This run uses the IHP SG13G2 PDK with a modified .lib file. The gates' delay, capacitance and power values were changed, so the results differ from those of the original IHP SG13G2. The other PDK files (.lef, .gds, wire RC) are unchanged.

$ cat src/rtl/proc_driver_if.sv
// ----------------------------------------------------------------------------
// proc_driver_if
//   Bundles every signal between proc_driver and its environment: the
//   input beat stream, the result beat stream, the processor start/done
//   vector interface and the job status flags.
//   Ports summary (driver view = slave modport):
//     cfg_mode       in   op for next job
//     s_valid/s_data in,  s_ready out        input beat stream
//     m_valid/m_data/m_last out, m_ready in  result beat stream
//     proc_start/proc_mode/proc_a/proc_b out processor request
//     proc_data_out/proc_done in             processor result
//     busy/timeout_err out                   status
//   master = host/processor side, slave = proc_driver.
// ----------------------------------------------------------------------------
interface proc_driver_if #(
    parameter int DATA_WIDTH  = 16,
    parameter int MATRIX_SIZE = 16
);
    logic [1:0]                             cfg_mode;
    logic                                   s_valid;
    logic                                   s_ready;
    logic [DATA_WIDTH-1:0]                  s_data;
    logic                                   m_valid;
    logic                                   m_ready;
    logic [DATA_WIDTH-1:0]                  m_data;
    logic                                   m_last;
    logic                                   proc_start;
    logic [1:0]                             proc_mode;
    logic [MATRIX_SIZE-1:0][DATA_WIDTH-1:0] proc_a;
    logic [MATRIX_SIZE-1:0][DATA_WIDTH-1:0] proc_b;
    logic [MATRIX_SIZE-1:0][DATA_WIDTH-1:0] proc_data_out;
    logic                                   proc_done;
    logic                                   busy;
    logic                                   timeout_err;

    modport master (
        output cfg_mode, s_valid, s_data, m_ready, proc_data_out, proc_done,
        input  s_ready, m_valid, m_data, m_last, proc_start, proc_mode,
               proc_a, proc_b, busy, timeout_err
    );

    modport slave (
        input  cfg_mode, s_valid, s_data, m_ready, proc_data_out, proc_done,
        output s_ready, m_valid, m_data, m_last, proc_start, proc_mode,
               proc_a, proc_b, busy, timeout_err
    );
endinterface

$ cat src/rtl/proc_driver.sv
// ----------------------------------------------------------------------------
// proc_driver
//   Host-side companion to the attention processor. Collects one job as a
//   serial stream (MATRIX_SIZE A words then MATRIX_SIZE B words), presents
//   both vectors and pulses proc_start, waits for proc_done (with optional
//   timeout), then streams the captured result vector back one word per beat.
//   Ports:
//     clk   in  clock
//     rst   in  synchronous active-high reset
//     bus   slave modport of proc_driver_if (streams, processor I/F, status)
// ----------------------------------------------------------------------------
module proc_driver #(
    parameter int DATA_WIDTH     = 16,
    parameter int MATRIX_SIZE    = 16,
    parameter int TIMEOUT_CYCLES = 1024
) (
    input  logic         clk,
    input  logic         rst,
    proc_driver_if.slave bus
);
    localparam int IW = $clog2(MATRIX_SIZE) + 1;
    localparam int AW = (MATRIX_SIZE > 1) ? $clog2(MATRIX_SIZE) : 1;
    localparam int CW = $clog2(TIMEOUT_CYCLES + 2);
    localparam logic [IW-1:0] LAST = IW'(MATRIX_SIZE - 1);

    typedef enum logic [2:0] {
        IDLE,
        FILL_A,
        FILL_B,
        START,
        WAIT_DONE,
        DRAIN
    } state_t;

    state_t                                 state_q;
    logic [IW-1:0]                          idx_q;
    logic [CW-1:0]                          cnt_q;
    logic                                   s_ready_q;
    logic                                   m_valid_q;
    logic                                   m_last_q;
    logic [DATA_WIDTH-1:0]                  m_data_q;
    logic                                   start_q;
    logic [1:0]                             mode_q;
    logic                                   busy_q;
    logic                                   terr_q;
    logic [MATRIX_SIZE-1:0][DATA_WIDTH-1:0] a_q;
    logic [MATRIX_SIZE-1:0][DATA_WIDTH-1:0] b_q;
    logic [MATRIX_SIZE-1:0][DATA_WIDTH-1:0] res_q;

    logic [IW-1:0] idx_nx;
    logic          s_hs;
    logic          expired;

    always_comb begin
        idx_nx  = idx_q + IW'(1);
        s_hs    = s_ready_q && bus.s_valid;
        // cnt_q holds cycles elapsed since the proc_start cycle
        expired = (TIMEOUT_CYCLES != 0) && ((int'(cnt_q) + 1) >= TIMEOUT_CYCLES);
    end

    always_ff @(posedge clk) begin
        if (rst) begin
            state_q   <= IDLE;
            idx_q     <= '0;
            cnt_q     <= '0;
            s_ready_q <= 1'b0;
            m_valid_q <= 1'b0;
            m_last_q  <= 1'b0;
            m_data_q  <= '0;
            start_q   <= 1'b0;
            mode_q    <= '0;
            busy_q    <= 1'b0;
            terr_q    <= 1'b0;
            a_q       <= '0;
            b_q       <= '0;
            res_q     <= '0;
        end else begin
            start_q <= 1'b0;
            case (state_q)
                IDLE: begin
                    // s_ready rises one cycle after reset, then stays up while idle
                    s_ready_q <= 1'b1;
                    if (s_hs) begin
                        a_q[0] <= bus.s_data;
                        mode_q <= bus.cfg_mode;
                        terr_q <= 1'b0;
                        busy_q <= 1'b1;
                        if (MATRIX_SIZE == 1) begin
                            idx_q   <= '0;
                            state_q <= FILL_B;
                        end else begin
                            idx_q   <= IW'(1);
                            state_q <= FILL_A;
                        end
                    end
                end
                FILL_A: begin
                    if (s_hs) begin
                        a_q[idx_q[AW-1:0]] <= bus.s_data;
                        if (idx_q == LAST) begin
                            idx_q   <= '0;
                            state_q <= FILL_B;
                        end else begin
                            idx_q <= idx_nx;
                        end
                    end
                end
                FILL_B: begin
                    if (s_hs) begin
                        b_q[idx_q[AW-1:0]] <= bus.s_data;
                        if (idx_q == LAST) begin
                            idx_q     <= '0;
                            s_ready_q <= 1'b0;
                            start_q   <= 1'b1;
                            state_q   <= START;
                        end else begin
                            idx_q <= idx_nx;
                        end
                    end
                end
                START: begin
                    cnt_q   <= CW'(1);
                    state_q <= WAIT_DONE;
                end
                WAIT_DONE: begin
                    // done takes priority over a coinciding expiry
                    if (bus.proc_done) begin
                        res_q     <= bus.proc_data_out;
                        idx_q     <= '0;
                        m_valid_q <= 1'b1;
                        m_data_q  <= bus.proc_data_out[0];
                        m_last_q  <= (MATRIX_SIZE == 1);
                        state_q   <= DRAIN;
                    end else if (expired) begin
                        terr_q    <= 1'b1;
                        busy_q    <= 1'b0;
                        s_ready_q <= 1'b1;
                        idx_q     <= '0;
                        state_q   <= IDLE;
                    end else if (cnt_q != '1) begin
                        cnt_q <= cnt_q + CW'(1);
                    end
                end
                DRAIN: begin
                    if (bus.m_ready) begin
                        if (m_last_q) begin
                            m_valid_q <= 1'b0;
                            m_last_q  <= 1'b0;
                            busy_q    <= 1'b0;
                            s_ready_q <= 1'b1;
                            idx_q     <= '0;
                            state_q   <= IDLE;
                        end else begin
                            idx_q    <= idx_nx;
                            m_data_q <= res_q[idx_nx[AW-1:0]];
                            m_last_q <= (idx_nx == LAST);
                        end
                    end
                end
                default: state_q <= IDLE;
            endcase
        end
    end

    assign bus.s_ready     = s_ready_q;
    assign bus.m_valid     = m_valid_q;
    assign bus.m_data      = m_data_q;
    assign bus.m_last      = m_last_q;
    assign bus.proc_start  = start_q;
    assign bus.proc_mode   = mode_q;
    assign bus.proc_a      = a_q;
    assign bus.proc_b      = b_q;
    assign bus.busy        = busy_q;
    assign bus.timeout_err = terr_q;
endmodule
$ cat src/flat_wrapper.sv
// flat-port wrapper written by rule: the top's interface ports become plain ports
module proc_driver_flat 
#(
    parameter int DATA_WIDTH     = 16,
    parameter int MATRIX_SIZE    = 16,
    parameter int TIMEOUT_CYCLES = 1024
)
  (clk, rst, bus_cfg_mode, bus_s_valid, bus_s_data, bus_m_ready, bus_proc_data_out, bus_proc_done, bus_s_ready, bus_m_valid, bus_m_data, bus_m_last, bus_proc_start, bus_proc_mode, bus_proc_a, bus_proc_b, bus_busy, bus_timeout_err);
  proc_driver_if #(.DATA_WIDTH(DATA_WIDTH), .MATRIX_SIZE(MATRIX_SIZE)) bus_i ();
  input  logic clk;
  input  logic rst;
  input wire logic [$bits(bus_i.cfg_mode)-1:0] bus_cfg_mode;
  input wire logic [$bits(bus_i.s_valid)-1:0] bus_s_valid;
  input wire logic [$bits(bus_i.s_data)-1:0] bus_s_data;
  input wire logic [$bits(bus_i.m_ready)-1:0] bus_m_ready;
  input wire logic [$bits(bus_i.proc_data_out)-1:0] bus_proc_data_out;
  input wire logic [$bits(bus_i.proc_done)-1:0] bus_proc_done;
  output wire logic [$bits(bus_i.s_ready)-1:0] bus_s_ready;
  output wire logic [$bits(bus_i.m_valid)-1:0] bus_m_valid;
  output wire logic [$bits(bus_i.m_data)-1:0] bus_m_data;
  output wire logic [$bits(bus_i.m_last)-1:0] bus_m_last;
  output wire logic [$bits(bus_i.proc_start)-1:0] bus_proc_start;
  output wire logic [$bits(bus_i.proc_mode)-1:0] bus_proc_mode;
  output wire logic [$bits(bus_i.proc_a)-1:0] bus_proc_a;
  output wire logic [$bits(bus_i.proc_b)-1:0] bus_proc_b;
  output wire logic [$bits(bus_i.busy)-1:0] bus_busy;
  output wire logic [$bits(bus_i.timeout_err)-1:0] bus_timeout_err;
  assign bus_i.cfg_mode = bus_cfg_mode;
  assign bus_i.s_valid = bus_s_valid;
  assign bus_i.s_data = bus_s_data;
  assign bus_i.m_ready = bus_m_ready;
  assign bus_i.proc_data_out = bus_proc_data_out;
  assign bus_i.proc_done = bus_proc_done;
  assign bus_s_ready = bus_i.s_ready;
  assign bus_m_valid = bus_i.m_valid;
  assign bus_m_data = bus_i.m_data;
  assign bus_m_last = bus_i.m_last;
  assign bus_proc_start = bus_i.proc_start;
  assign bus_proc_mode = bus_i.proc_mode;
  assign bus_proc_a = bus_i.proc_a;
  assign bus_proc_b = bus_i.proc_b;
  assign bus_busy = bus_i.busy;
  assign bus_timeout_err = bus_i.timeout_err;
  proc_driver #(.DATA_WIDTH(DATA_WIDTH), .MATRIX_SIZE(MATRIX_SIZE), .TIMEOUT_CYCLES(TIMEOUT_CYCLES)) u_core (.clk(clk), .rst(rst), .bus(bus_i));
endmodule
$ cat config.mk
export PLATFORM = ihp-sg13g2
export DESIGN_NAME = proc_driver_flat
export DESIGN_NICKNAME = d
export VERILOG_FILES = /design/src/rtl/proc_driver_if.sv /design/src/rtl/proc_driver.sv /design/src/flat_wrapper.sv
export SDC_FILE = /design/constraint.sdc
export NUM_CORES = 2
export LEC_CHECK = 0
export BUFFER_PORTS_ARGS = -buffer_cell sg13g2_buf_2
export CAP_MARGIN = 5
export CORE_MARGIN = 20
export CORE_UTILIZATION = 40
export CTS_CLUSTER_SIZE = 7
export DETAILED_ROUTE_END_ITERATION = 10
export LIB_FILES = /design/modified/sg13g2_stdcell_typ_1p20V_25C.lib
export SLEW_MARGIN = 20
export SYNTH_ARGS = -nofsm -noshare
export SYNTH_HDL_FRONTEND = slang
export SYNTH_SLANG_ARGS = --single-unit
export TNS_END_PERCENT = 5
$ cat constraint.sdc
create_clock -name clk -period 2.35 [get_ports clk]
set_input_delay 0.47 -clock clk [delete_from_list [all_inputs] [get_ports clk]]
set_output_delay 0.47 -clock clk [all_outputs]
set_load 0.03 [all_outputs]
$ cat ihp-sg13g2_excerpts/config.mk
# Excerpt of ihp-sg13g2/config.mk
# A value set with ?= is a default, which the design's own settings replace.
export DONT_USE_CELLS += \
sg13g2_lgcp_1 \
sg13g2_sighold \
sg13g2_slgcp_1 \
sg13g2_dfrbp_2
export IO_PLACER_V ?= Metal2
export IO_PLACER_H ?= Metal3
export MIN_ROUTING_LAYER    ?= Metal2
export MAX_ROUTING_LAYER    ?= Metal5
$ cat ihp-sg13g2_excerpts/tech.lef
# Excerpt of ihp-sg13g2/lef/sg13g2_tech.lef
LAYER Metal2
  TYPE ROUTING ;
  DIRECTION VERTICAL ;
  PITCH 0.48 ;
  WIDTH 0.20 ;
END Metal2
LAYER Metal3
  TYPE ROUTING ;
  DIRECTION HORIZONTAL ;
  PITCH 0.42 ;
  WIDTH 0.20 ;
END Metal3
LAYER Metal4
  TYPE ROUTING ;
  DIRECTION VERTICAL ;
  PITCH 0.48 ;
  WIDTH 0.20 ;
END Metal4
LAYER Metal5
  TYPE ROUTING ;
  DIRECTION HORIZONTAL ;
  PITCH 0.42 ;
  WIDTH 0.20 ;
END Metal5
# Excerpt of ihp-sg13g2/lef/sg13g2_stdcell.lef
SITE CoreSite
  CLASS CORE ;
  SIZE 0.48 BY 3.78 ;
END CoreSite
$ cat ihp-sg13g2_excerpts/setRC.tcl
# Excerpt of ihp-sg13g2/setRC.tcl
# kohm/um and pF/um, for estimates until the routed wires are extracted.
set_layer_rc -layer Metal2 -resistance 2.53519E-03 -capacitance 1.69121E-04
set_layer_rc -layer Metal3 -resistance 1.54329E-03 -capacitance 1.82832E-04
set_layer_rc -layer Metal4 -resistance 6.31424E-04 -capacitance 1.66454E-04
set_layer_rc -layer Metal5 -resistance 6.84051E-04 -capacitance 8.57431E-05
set_wire_rc -signal -resistance 2.07259E-03 -capacitance 1.73072E-04
set_wire_rc -clock -resistance 2.48603E-03 -capacitance 1.44812E-04
$ cat ihp-sg13g2_excerpts/modified/cells.lib
/* Modified .lib (not the original IHP SG13G2 values) */
/* An excerpt, not the whole library; the values are the modified ones that the flow read. Cells:
   for some kinds of gate, the type with the most instances after synthesis. Some cells of the worst
   setup path after layout are included. Some of that path's arcs have their delay table, with only
   the index points near the path's slews and loads. Where several tables fit an arc's edges, the
   slowest sets its delay; tables that set no delay on this path are left out. The other tables are
   samples, cut to their first index points. Everything else is left out. */
/* /design/modified/sg13g2_stdcell_typ_1p20V_25C.lib (modified) */
library (sg13g2_stdcell_typ_1p20V_25C) {
  delay_model : table_lookup;
  capacitive_load_unit (1,pf);
  leakage_power_unit : "1pW";
  time_unit : "1ns";
  voltage_unit : "1V";
  nom_voltage : 1.2;
  power_lut_template (POWER_7x7ds1) {
    variable_1 : input_transition_time;
    variable_2 : total_output_net_capacitance;
  }
  lu_table_template (TIMING_DELAY_7x7ds1) {
    variable_1 : input_net_transition;
    variable_2 : total_output_net_capacitance;
  }
  power_lut_template (passive_POWER_7x1ds1) {
    variable_1 : input_transition_time;
  }
  cell (sg13g2_a21oi_1) {
    area : 9.072;
    cell_leakage_power : 69.831;
    pin (Y) {
      direction : "output";
      function : "!((A1*A2)+B1)";
      max_capacitance : 0.3;
      internal_power () {
        related_pin : "B1";
        rise_power (POWER_7x7ds1) {
          index_1 ("0.0186, 0.0966");
          index_2 ("0.001, 0.0234");
          values ( \
            "0.00171973, 0.00206285", \
            "0.00167415, 0.00187201" \
          );
        }
      }
    }
    pin (A1) {
      direction : "input";
      capacitance : 0.00295364;
    }
    pin (A2) {
      direction : "input";
      capacitance : 0.0029885;
    }
    pin (B1) {
      direction : "input";
      capacitance : 0.00282072;
    }
  }
  cell (sg13g2_a221oi_1) {
    area : 14.5152;
    pin (Y) {
      direction : "output";
      function : "!((A1*A2)+(B1*B2)+C1)";
      max_capacitance : 0.3;
      timing () {
        related_pin : "C1";
        timing_sense : negative_unate;
        timing_type : combinational;
        when : "(!A1 * !A2 * B1 * !B2)";
        cell_rise (TIMING_DELAY_7x7ds1) {
          index_1 ("0.0966, 0.174, 0.3294, 0.6408");
          index_2 ("0.001, 0.0234");
          values ( \
            "0.107972, 0.314818", \
            "0.132243, 0.353619", \
            "0.16601, 0.428034", \
            "0.212818, 0.546398" \
          );
        }
      }
    }
    pin (A1) {
      direction : "input";
      capacitance : 0.00290722;
    }
    pin (A2) {
      direction : "input";
      capacitance : 0.00294242;
    }
    pin (B1) {
      direction : "input";
      capacitance : 0.00286604;
    }
    pin (B2) {
      direction : "input";
      capacitance : 0.00296018;
    }
    pin (C1) {
      direction : "input";
      capacitance : 0.00279878;
    }
  }
  cell (sg13g2_and2_1) {
    area : 9.072;
    cell_leakage_power : 78.4377;
    pin (X) {
      direction : "output";
      function : "(A*B)";
      max_capacitance : 0.3;
      timing () {
        related_pin : "A";
        timing_sense : positive_unate;
        timing_type : combinational;
        cell_rise (TIMING_DELAY_7x7ds1) {
          index_1 ("0.0186, 0.0966");
          index_2 ("0.001, 0.0234, 0.039");
          values ( \
            "0.0961314, 0.195869, 0.259238", \
            "0.142806, 0.243955, 0.307214" \
          );
        }
      }
    }
    pin (A) {
      direction : "input";
      capacitance : 0.00190692;
    }
    pin (B) {
      direction : "input";
      capacitance : 0.00190209;
    }
  }
  cell (sg13g2_buf_1) {
    area : 7.2576;
    cell_leakage_power : 75.0156;
    pin (X) {
      direction : "output";
      function : "A";
      max_capacitance : 0.3;
      timing () {
        related_pin : "A";
        timing_sense : positive_unate;
        timing_type : combinational;
        cell_fall (TIMING_DELAY_7x7ds1) {
          index_1 ("0.174, 0.3294");
          index_2 ("0.001, 0.0234, 0.039");
          values ( \
            "0.129668, 0.201061, 0.244182", \
            "0.163252, 0.239344, 0.282349" \
          );
        }
      }
    }
    pin (A) {
      direction : "input";
      capacitance : 0.00201442;
    }
  }
  cell (sg13g2_dfrbpq_1) {
    area : 48.9888;
    cell_leakage_power : 444.149;
    pin (Q) {
      direction : "output";
      function : "IQ";
      max_capacitance : 0.3;
      timing () {
        related_pin : "CLK";
        timing_sense : non_unate;
        timing_type : rising_edge;
        cell_rise (TIMING_DELAY_7x7ds1) {
          index_1 ("0.0186, 0.0966");
          index_2 ("0.0234, 0.039");
          values ( \
            "0.23928, 0.286062", \
            "0.280478, 0.327385" \
          );
        }
      }
    }
    pin (CLK) {
      direction : "input";
      capacitance : 0.00227114;
      internal_power () {
        rise_power (passive_POWER_7x1ds1) {
          index_1 ("0.0186, 0.0966, 0.174");
          values ( \
            "0.0121515, 0.0117266, 0.0117556" \
          );
        }
      }
    }
    pin (D) {
      direction : "input";
      capacitance : 0.00116409;
    }
    pin (RESET_B) {
      direction : "input";
      capacitance : 0.00417106;
    }
    ff (IQ,IQN) {
      clear : "RESET_B'";
      clocked_on : "CLK";
      next_state : "D";
    }
  }
  cell (sg13g2_inv_1) {
    area : 5.4432;
    cell_leakage_power : 37.1719;
    pin (Y) {
      direction : "output";
      function : "!(A)";
      max_capacitance : 0.3;
      timing () {
        related_pin : "A";
        timing_sense : negative_unate;
        timing_type : combinational;
        cell_rise (TIMING_DELAY_7x7ds1) {
          index_1 ("0.0186, 0.0966");
          index_2 ("0.001, 0.0234");
          values ( \
            "0.0275567, 0.113762", \
            "0.0533768, 0.170688" \
          );
        }
      }
    }
    pin (A) {
      direction : "input";
      capacitance : 0.00295347;
    }
  }
  cell (sg13g2_mux2_1) {
    area : 18.144;
    cell_leakage_power : 125.633;
    pin (X) {
      direction : "output";
      function : "(!S*A0)+(S*A1)";
      max_capacitance : 0.3;
      timing () {
        related_pin : "A0";
        timing_sense : positive_unate;
        timing_type : combinational;
        cell_rise (TIMING_DELAY_7x7ds1) {
          index_1 ("0.0186, 0.0966");
          index_2 ("0.001, 0.0234, 0.039");
          values ( \
            "0.0886492, 0.167891, 0.2177", \
            "0.128499, 0.208114, 0.258031" \
          );
        }
      }
    }
    pin (A0) {
      direction : "input";
      capacitance : 0.00311422;
    }
    pin (A1) {
      direction : "input";
      capacitance : 0.00323076;
    }
    pin (S) {
      direction : "input";
      capacitance : 0.00565635;
    }
  }
  cell (sg13g2_nand2_1) {
    area : 7.2576;
    cell_leakage_power : 48.7474;
    pin (Y) {
      direction : "output";
      function : "!(A*B)";
      max_capacitance : 0.3;
      internal_power () {
        related_pin : "B";
        rise_power (POWER_7x7ds1) {
          index_1 ("0.0186, 0.0966, 0.174");
          index_2 ("0.001, 0.0234, 0.039");
          values ( \
            "0.00163043, 0.00175375, 0.00173312", \
            "0.00150292, 0.00163996, 0.00164431", \
            "0.00160016, 0.00158842, 0.00161944" \
          );
        }
      }
    }
    pin (A) {
      direction : "input";
      capacitance : 0.00256848;
    }
    pin (B) {
      direction : "input";
      capacitance : 0.00265053;
    }
  }
  cell (sg13g2_nand3b_1) {
    area : 12.7008;
    pin (Y) {
      direction : "output";
      function : "!(!A_N*B*C)";
      max_capacitance : 0.3;
      timing () {
        related_pin : "C";
        timing_sense : negative_unate;
        timing_type : combinational;
        cell_fall (TIMING_DELAY_7x7ds1) {
          index_1 ("0.0966, 0.174, 0.3294");
          index_2 ("0.001, 0.0234, 0.039");
          values ( \
            "0.121867, 0.32454, 0.458552", \
            "0.14576, 0.36183, 0.497587", \
            "0.17911, 0.425961, 0.569426" \
          );
        }
      }
    }
    pin (A_N) {
      direction : "input";
      capacitance : 0.00197808;
    }
    pin (B) {
      direction : "input";
      capacitance : 0.00264605;
    }
    pin (C) {
      direction : "input";
      capacitance : 0.00266096;
    }
  }
  cell (sg13g2_nor2_1) {
    area : 7.2576;
    cell_leakage_power : 34.8279;
    pin (Y) {
      direction : "output";
      function : "!(A+B)";
      max_capacitance : 0.3;
      timing () {
        related_pin : "A";
        timing_sense : negative_unate;
        timing_type : combinational;
        cell_rise (TIMING_DELAY_7x7ds1) {
          index_1 ("0.0186, 0.0966, 0.174");
          index_2 ("0.001, 0.0234");
          values ( \
            "0.0679556, 0.280126", \
            "0.106289, 0.330545", \
            "0.127118, 0.374538" \
          );
        }
      }
    }
    pin (A) {
      direction : "input";
      capacitance : 0.00322312;
    }
    pin (B) {
      direction : "input";
      capacitance : 0.0030942;
    }
  }
  cell (sg13g2_o21ai_1) {
    area : 9.072;
    cell_leakage_power : 55.7216;
    pin (Y) {
      direction : "output";
      function : "!((A1+A2)*B1)";
      max_capacitance : 0.3;
      timing () {
        related_pin : "A2";
        timing_sense : negative_unate;
        timing_type : combinational;
        cell_fall (TIMING_DELAY_7x7ds1) {
          index_1 ("0.0186, 0.0966, 0.174");
          index_2 ("0.001, 0.0234");
          values ( \
            "0.0424682, 0.144367", \
            "0.0675708, 0.18224", \
            "0.081293, 0.213464" \
          );
        }
      }
    }
    pin (A1) {
      direction : "input";
      capacitance : 0.00262981;
    }
    pin (A2) {
      direction : "input";
      capacitance : 0.00260567;
    }
    pin (B1) {
      direction : "input";
      capacitance : 0.00250351;
    }
  }
  cell (sg13g2_or4_1) {
    area : 14.5152;
    cell_leakage_power : 69.501;
    pin (X) {
      direction : "output";
      function : "(A+B+C+D)";
      max_capacitance : 0.3;
      timing () {
        related_pin : "C";
        timing_sense : positive_unate;
        timing_type : combinational;
        cell_rise (TIMING_DELAY_7x7ds1) {
          index_1 ("0.3294, 0.6408, 1.263");
          index_2 ("0.001, 0.0234");
          values ( \
            "0.261633, 0.374536", \
            "0.342569, 0.467378", \
            "0.448557, 0.597533" \
          );
        }
      }
    }
    pin (A) {
      direction : "input";
      capacitance : 0.00199264;
    }
    pin (B) {
      direction : "input";
      capacitance : 0.00192281;
    }
    pin (C) {
      direction : "input";
      capacitance : 0.00189758;
    }
    pin (D) {
      direction : "input";
      capacitance : 0.00183436;
    }
  }
  cell (sg13g2_tiehi) {
    area : 7.2576;
    cell_leakage_power : 23.8071;
    pin (L_HI) {
      direction : "output";
      function : "1";
    }
  }
  cell (sg13g2_xnor2_1) {
    area : 14.5152;
    cell_leakage_power : 101.279;
    pin (Y) {
      direction : "output";
      function : "!(A^B)";
      max_capacitance : 0.3;
      timing () {
        related_pin : "A";
        timing_sense : non_unate;
        timing_type : combinational;
        cell_rise (TIMING_DELAY_7x7ds1) {
          index_1 ("0.0186, 0.0966, 0.174");
          index_2 ("0.001, 0.0234");
          values ( \
            "0.0859458, 0.294536", \
            "0.129462, 0.345361", \
            "0.156495, 0.38926" \
          );
        }
      }
    }
    pin (A) {
      direction : "input";
      capacitance : 0.00466609;
    }
    pin (B) {
      direction : "input";
      capacitance : 0.0042233;
    }
  }
}
Results with the modified .lib:
Word-level counts from Yosys, hierarchy flattened:

Index checks and enable logic that the tools add are counted.

* shift operators: 0
* divide/modulo/power cells: 0
* eq/ne operators: 23
* $lt $le $gt $ge: 4
* multiply operators: 0
* bitwise operators: 2
* reduce and logical (&&, ||, !) cells: 26
* add/sub/neg operators: 3
* muxes and demuxes: 57

Operator list (count)
* $bwmux 256: 2
* $mux 16: 7
* $bmux 16 s4: 1
* $demux 16 s4: 1
* $pmux 16 s2: 2
* $mux 5: 7
* $mux 11: 3
* $ge 32x12->1 const B: 1
* $mux 3: 9
* $pmux 11 s2: 1
* $pmux 5 s4: 1
* $ne 2x1->1 const B: 9
* $pmux 3 s6: 1
* $mux 1: 17
* $reduce_and 4->1: 4
* $add 11x1->12 const B: 1
* $add 11x1->11 const B: 1
* $ne 11x11->1 const B: 1
* $eq 5x4->1 const B: 2
* $lt 4x5->1 const B: 2
* $ne 2x2->1 const B: 5
* $reduce_and 2->1: 4
* $reduce_and 8->1: 1
* $reduce_bool 2->1: 4
* 20 further kinds: 28

* bits in registers: 811
* word-level logic and storage cells: 174
* bits in latches: 0
* bits in writable memories: 0
* bits in read-only memories: 0
* memories kept: 0
* output and inout bits: 536

Logic depth before layout (Yosys ltp):

* depth after elaboration: 7
* mapped depth: 11
* mapped depth without buffers: 5

Least setup slack after synthesis:

Ideal clock, no wire load.

* kind: input-to-reg
* start point: input bus_s_valid
* end point: register u_core.b_q (netlist bit u_core.bus.proc_b[213])
* stages: 10
* data arrival time: 1687 ps
* data required time: 2208 ps
* path slack: 520 ps
* setup time: 142 ps
* cells stage by stage: nand3b_1 > buf_4 > or2_1 > buf_8 > buf_16 > nor3_2 > buf_8 > buf_16 > nand2_2 > a21oi_2

* cells in the longest elaborated chain, start to end: 2

RTL lines
* start, declared: line flat_wrapper.sv:13 `input wire logic [$bits(bus_i.s_valid)-1:0] bus_s_valid;`
* $logic_and 1x1->1: line proc_driver.sv:56 `s_hs = s_ready_q && bus.s_valid;`
* $reduce_and 2->1 (no line)
* end signal, assigned by index: line proc_driver.sv:110 `b_q[idx_q[AW-1:0]] <= bus.s_data;`
* end, declared: line proc_driver.sv:47 `logic [MATRIX_SIZE-1:0][DATA_WIDTH-1:0] b_q;`

Every way passes these cells.
A chain may end at the register's enable or synchronous reset.

Worst setup path in the final report:

* start point: register u_core.state_q[2]
* end point: register u_core.m_data_q[3] (netlist: u_core.bus.m_data[3])

* cells in the longest elaborated chain, start to end: 3
* elaborated cells on any way between the ends: 8
* classes of those cells: eq/ne: 5; mux: 1; reduce/logical: 2

RTL lines
* start, declared: line proc_driver.sv:35 `state_t state_q;`
* start signal, assigned: line proc_driver.sv:63 `state_q <= IDLE;`
* start signal, assigned: line proc_driver.sv:90 `state_q <= FILL_B;`
* start signal, assigned: line proc_driver.sv:93 `state_q <= FILL_A;`
* $eq 3x3->1: line proc_driver.sv:79 `case (state_q)`
* $ne 2x2->1 (no line) / $reduce_bool 2->1 (equally long branches)
* $reduce_and 4->1 (no line)
* end signal, assigned: line proc_driver.sv:131 `m_data_q <= bus.proc_data_out[0];`
* end signal, assigned: line proc_driver.sv:155 `m_data_q <= res_q[idx_nx[AW-1:0]];`
* end, declared: line proc_driver.sv:41 `logic [DATA_WIDTH-1:0] m_data_q;`

Parallel ways exist; a longest one is shown, timed or not.

Cells and area after synthesis, for the excerpt's cell types:

Cells by type
* nand2_1: count 1426, area 10349.3 um2
* dfrbpq_1: count 811, area 39729.9 um2
* a21oi_1: count 744, area 6749.6 um2
* buf_1: count 160, area 1161.2 um2
* o21ai_1: count 64, area 580.6 um2
* nor2_1: count 46, area 333.8 um2
* mux2_1: count 36, area 653.2 um2
* a221oi_1: count 35, area 508.0 um2
* inv_1: count 28, area 152.4 um2
* and2_1: count 20, area 181.4 um2
* nand3b_1: count 14, area 177.8 um2
* or4_1: count 10, area 145.2 um2
* xnor2_1: count 1, area 14.5 um2
* tiehi: count 1, area 7.3 um2
* types not in the excerpt (25): count 787, area 11289.8 um2
* all cells: count 4183, area 72034.1 um2

Slew, load and delay along the final worst setup path:

Loads are pin plus wire capacitance. Wire resistance can move a delay away from a plain table lookup.

* kind: reg-to-reg
* launch clock arrival: 0.4958 ns

Arcs
* dfrbpq_1: arc CLK to Q, edge in and out rise to rise, input wire delay 0.0000 ns, input transition 0.0282 ns, output load 0.0296 pF, arc delay 0.2622 ns
* buf_1: arc A to X, edge in and out rise to rise, input wire delay 0.0005 ns, input transition 0.1356 ns, output load 0.0303 pF, arc delay 0.2203 ns
* nand3b_1: arc C to Y, edge in and out rise to fall, input wire delay 0.0004 ns, input transition 0.1594 ns, output load 0.0112 pF, arc delay 0.2388 ns
* buf_1: arc A to X, edge in and out fall to fall, input wire delay 0.0001 ns, input transition 0.1758 ns, output load 0.0304 pF, arc delay 0.2202 ns
* or2_1: arc B to X, edge in and out fall to fall, input wire delay 0.0010 ns, input transition 0.1243 ns, output load 0.0528 pF, arc delay 0.4066 ns
* a221oi_1: arc C1 to Y, edge in and out fall to rise, input wire delay 0.0011 ns, input transition 0.2701 ns, output load 0.0181 pF, arc delay 0.3406 ns
* or4_1: arc C to X, edge in and out rise to rise, input wire delay 0.0007 ns, input transition 0.3512 ns, output load 0.0042 pF, arc delay 0.2838 ns
* o21ai_1: arc A2 to Y, edge in and out rise to fall, input wire delay 0.0000 ns, input transition 0.0608 ns, output load 0.0044 pF, arc delay 0.0726 ns

* data arrival time: 2.5448 ns
* data required time: 2.7162 ns
* path slack: 0.1714 ns

Results with the modified .lib:
==> out/results.tsv <==
stage	metric	value	unit
run_status	outcome	finished with violations	
run_status	failing checks	max-fanout violations	
timing	Rel. slew slack	75.3	%
hold_path	Hold WC Path Type	input port to register	
synth	mapped cell area	0.0720	mm²
clock_tree	TritonCTS Buffers	165	
global_routing	Remaining Overflow, GRT	0	
layout	Multi-input gate area	0.0257	mm²
timing	final worst slack	0.171	ns
layout	Ant. Diodes	0	
timing	max-fanout violation count	1	
critical_path	WP data required	2.72	ns
layout	Final Util	52.3	%
synth	Mean Syn Cell Area	17.2	µm²
detailed_routing	drt wl/cell	34.8	µm
layout	Nets	6454	
placed_design	dpl hpwl	175000	µm
global_routing	largest net degree at the start of global routing	17	
timing	unrepaired setup endpoints after global routing	yes	
placed_design	DP Area	0.0849	mm²
synth	count leader, synth	nand2_1	
clock_tree	CTS root buf	buf_16	
synth	Post-synth top cells	nand2_1 (1426), dfrbpq_1 (811), a21oi_1 (744)	
pwr	PwrDens	390	mW/mm²
die	area of the core	0.178	mm²
critical_path	r2r setup slk	0.17	ns
timing	slew at the pin closest to its max-slew limit	0.620	ns
synth	Syn. warnings	1	
layout	P&R area growth vs syn	29.1	%
global_routing	vias in the first global route	35400	
run	max-cap check violation count	0	
detailed_routing	DRC	0	
detailed_routing	Detailed Route WL	215000	µm
clock_tree	Max clock buf depth	4	
detailed_routing	DRT iter0 DRCs	2393	
timing	final setup fails	0	
clock_tree	TritonCTS clock tree	built	
clock_tree	Worst-Skew Late Latency	0.52	ns
die	Well Taps	0	
pwr	Tot Pwr	0.0363	W
clock_tree	CTS H-tree lvls	5	
die	Die Y-Extent	464	µm
synth	post-synth top area share	55.2	%
pwr	leakage power	2760	nW
clock_tree	Clock Sinks	811	
die	die width	464	µm
timing	Max Transition Viols Final	0	
timing	final hold viol count	0	
placed_design	gpl congestion	0.617	
critical_path	CP arrival	2.54	ns
global_routing	first-pass GRT wire length	302000	µm
timing	Min Clock Period, post-route	2.18	ns
timing	fmax	0.459	GHz
detailed_routing	Final ANT Viol Nets	0	
pwr	VDD IR-drop max	0.0136	V
synth	Yosys cell types	39	
die	area of the die	0.216	mm²
critical_path	critical path fanouts, max	8	
hold_path	worst hold path startpoint	bus_proc_data_out[90]	
timing	clock skew	0.0246	ns
synth	Syn Inst Count	4183	
synth	synth top area cells	dfrbpq_1 (55%), nand2_1 (14%), a21oi_1 (9.4%)	
clock_tree	Clk pin slew, worst setup/hold paths	0.03	ns
detailed_routing	via/cell ratio	5.71	
die	IO Pins	815	
layout	number of fill cells	9973	
layout	share of layout cells above drive strength 1	22.8	%
synth	Primary FF master, synth	dfrbpq_1	
global_routing	initial antenna violation count	0	
die	row count	111	
critical_path	CP startpoint	u_core.state_q[2]	
synth	Seq cells post-synth	811	
detailed_routing	Vias	35300	
die	Starting Density	40.5	%
layout	Reg area	0.0397	mm²
detailed_routing	First-pass DRT Iterations	5	
synth	sequential fraction of the synthesis area	55.2	%
placed_design	IO Port Bufs	814	
critical_path	Crit. End Element	register	
critical_path	Reg-to-Reg Start	u_core.state_q[2]	
global_routing	GRT Util Overall	12.6	%
timing	fin crit share	92.7	%
critical_path	Crit Path Class	register to register	
clock_tree	# Post-CTS Setup Buffers	0	
layout	design area	0.0930	mm²
placed_design	Setup WS pre-CTS	-0.0674	ns
critical_path	CP startpoint kind	register	
synth	area leader, netlist	dfrbpq_1	
## state kept, by name, summed over array words and instances (netlist names), 2 cells and up
| name | flops |
|---|---|
| u_core.bus.proc_mode | 2 |
| u_core.idx_q | 5 |
| u_core.bus.m_data | 16 |
| u_core.cnt_q | 11 |
| u_core.res_q | 256 |
| u_core.bus.proc_b | 256 |
| u_core.state_q | 3 |
| u_core.bus.proc_a | 256 |
## cell families (layout without fill, tap and decap cells)
logic type	after synthesis	after routing	share of synthesized area, %
compound gates	977	977	13.4
xor+xnor	1	1	0.0202
buf+inv	491	1684	9.13
flops	811	811	55.2
mux	55	55	1.91
other cells	1	811	0.0101
simple gates	1847	1847	20.4
## stage by stage
step	instances	hold WS, ns	TNS, ns
floorplan	4993	0.313	0
global placement	6007	0.306	-0.334
detailed placement	6008	0.312	-0.468
CTS	6186	0.0766	0
global route	6186	0.0533	-0.0834
finish	6186	0.186	0
## area by class of cell
cell class / count / share of cell area (%)
repair buffers: 1474 / 14.4
clock buffers: 178 / 8.64
flip-flops and latches: 811 / 42.7
inverters: 32 / 0.203
tie cells: 811 / 6.33
multi-input cells: 2880 / 27.7
## worst max-delay path: stages (launching register included)
cell	delay, ns
dfrbpq_1	0.26
buf_1	0.22
nand3b_1	0.24
buf_1	0.22
or2_1	0.41
a221oi_1	0.34
or4_1	0.28
o21ai_1	0.07
## path summary, 6_finish.rpt
kind / depth (start not counted) / endpoint
worst max-delay path: 7 / u_core.bus.m_data[3]
worst min-delay path: 3 / u_core.res_q[90]
worst max register to register: 7 / u_core.bus.m_data[3]
worst min register to register: 2 / u_core.bus.m_data[7]
## per-layer routing
metal | routed length [µm] | vias up | track usage [%]
Metal5 | 670 | - | 0.120
Metal3 | 98800 | 1026 | 20.8
Metal1 | - | 17600 | -
Metal2 | 108000 | 16600 | 29.9
Metal4 | 8140 | 16 | 0.242
## layout by cell type, fill, tap and decap left out, types with 2 or more instances in the layout
cell type / Yosys / final
buf_2: 87 / 912
nand3_1: 44 / 44
mux2_1: 36 / 36
or3_1: 3 / 3
tiehi: 1 / 811
dfrbpq_1: 811 / 811
and2_1: 20 / 19
buf_1: 160 / 497
a21oi_1: 744 / 744
mux4_1: 19 / 19
nand4_1: 12 / 12
buf_16: 18 / 177
nand2b_1: 33 / 32
nor2_1: 46 / 46
a21o_1: 19 / 19
or2_1: 10 / 10
inv_1: 28 / 28
a21oi_2: 84 / 84
nor2b_1: 16 / 16
nand2_2: 134 / 135
a22oi_1: 31 / 31
nand3b_1: 14 / 14
o21ai_1: 64 / 64
nor4_1: 3 / 3
nor3_2: 24 / 24
nor2b_2: 2 / 2
a221oi_1: 35 / 35
nand2_1: 1426 / 1425
or4_1: 10 / 10
inv_2: 2 / 2
buf_8: 89 / 66
nor3_1: 37 / 37
and3_1: 5 / 5
nor2_2: 6 / 6
inv_4: 2 / 2
## power by group
group | switching, W | internal, W
combinational | 0.000845 | 0.000377
clock | 0.00442 | 0.00995
sequential | 0.0000291 | 0.0206
## what timing repair did
action / in CTS / in global routing
hold buffers: 0 / 0
endpoints found under the setup margin: 17 / 36
gates resized for setup: 1 / 6
pin swaps: 0 / 0
cloned: 0 / 0
Power figures use the tool's default switching activity.
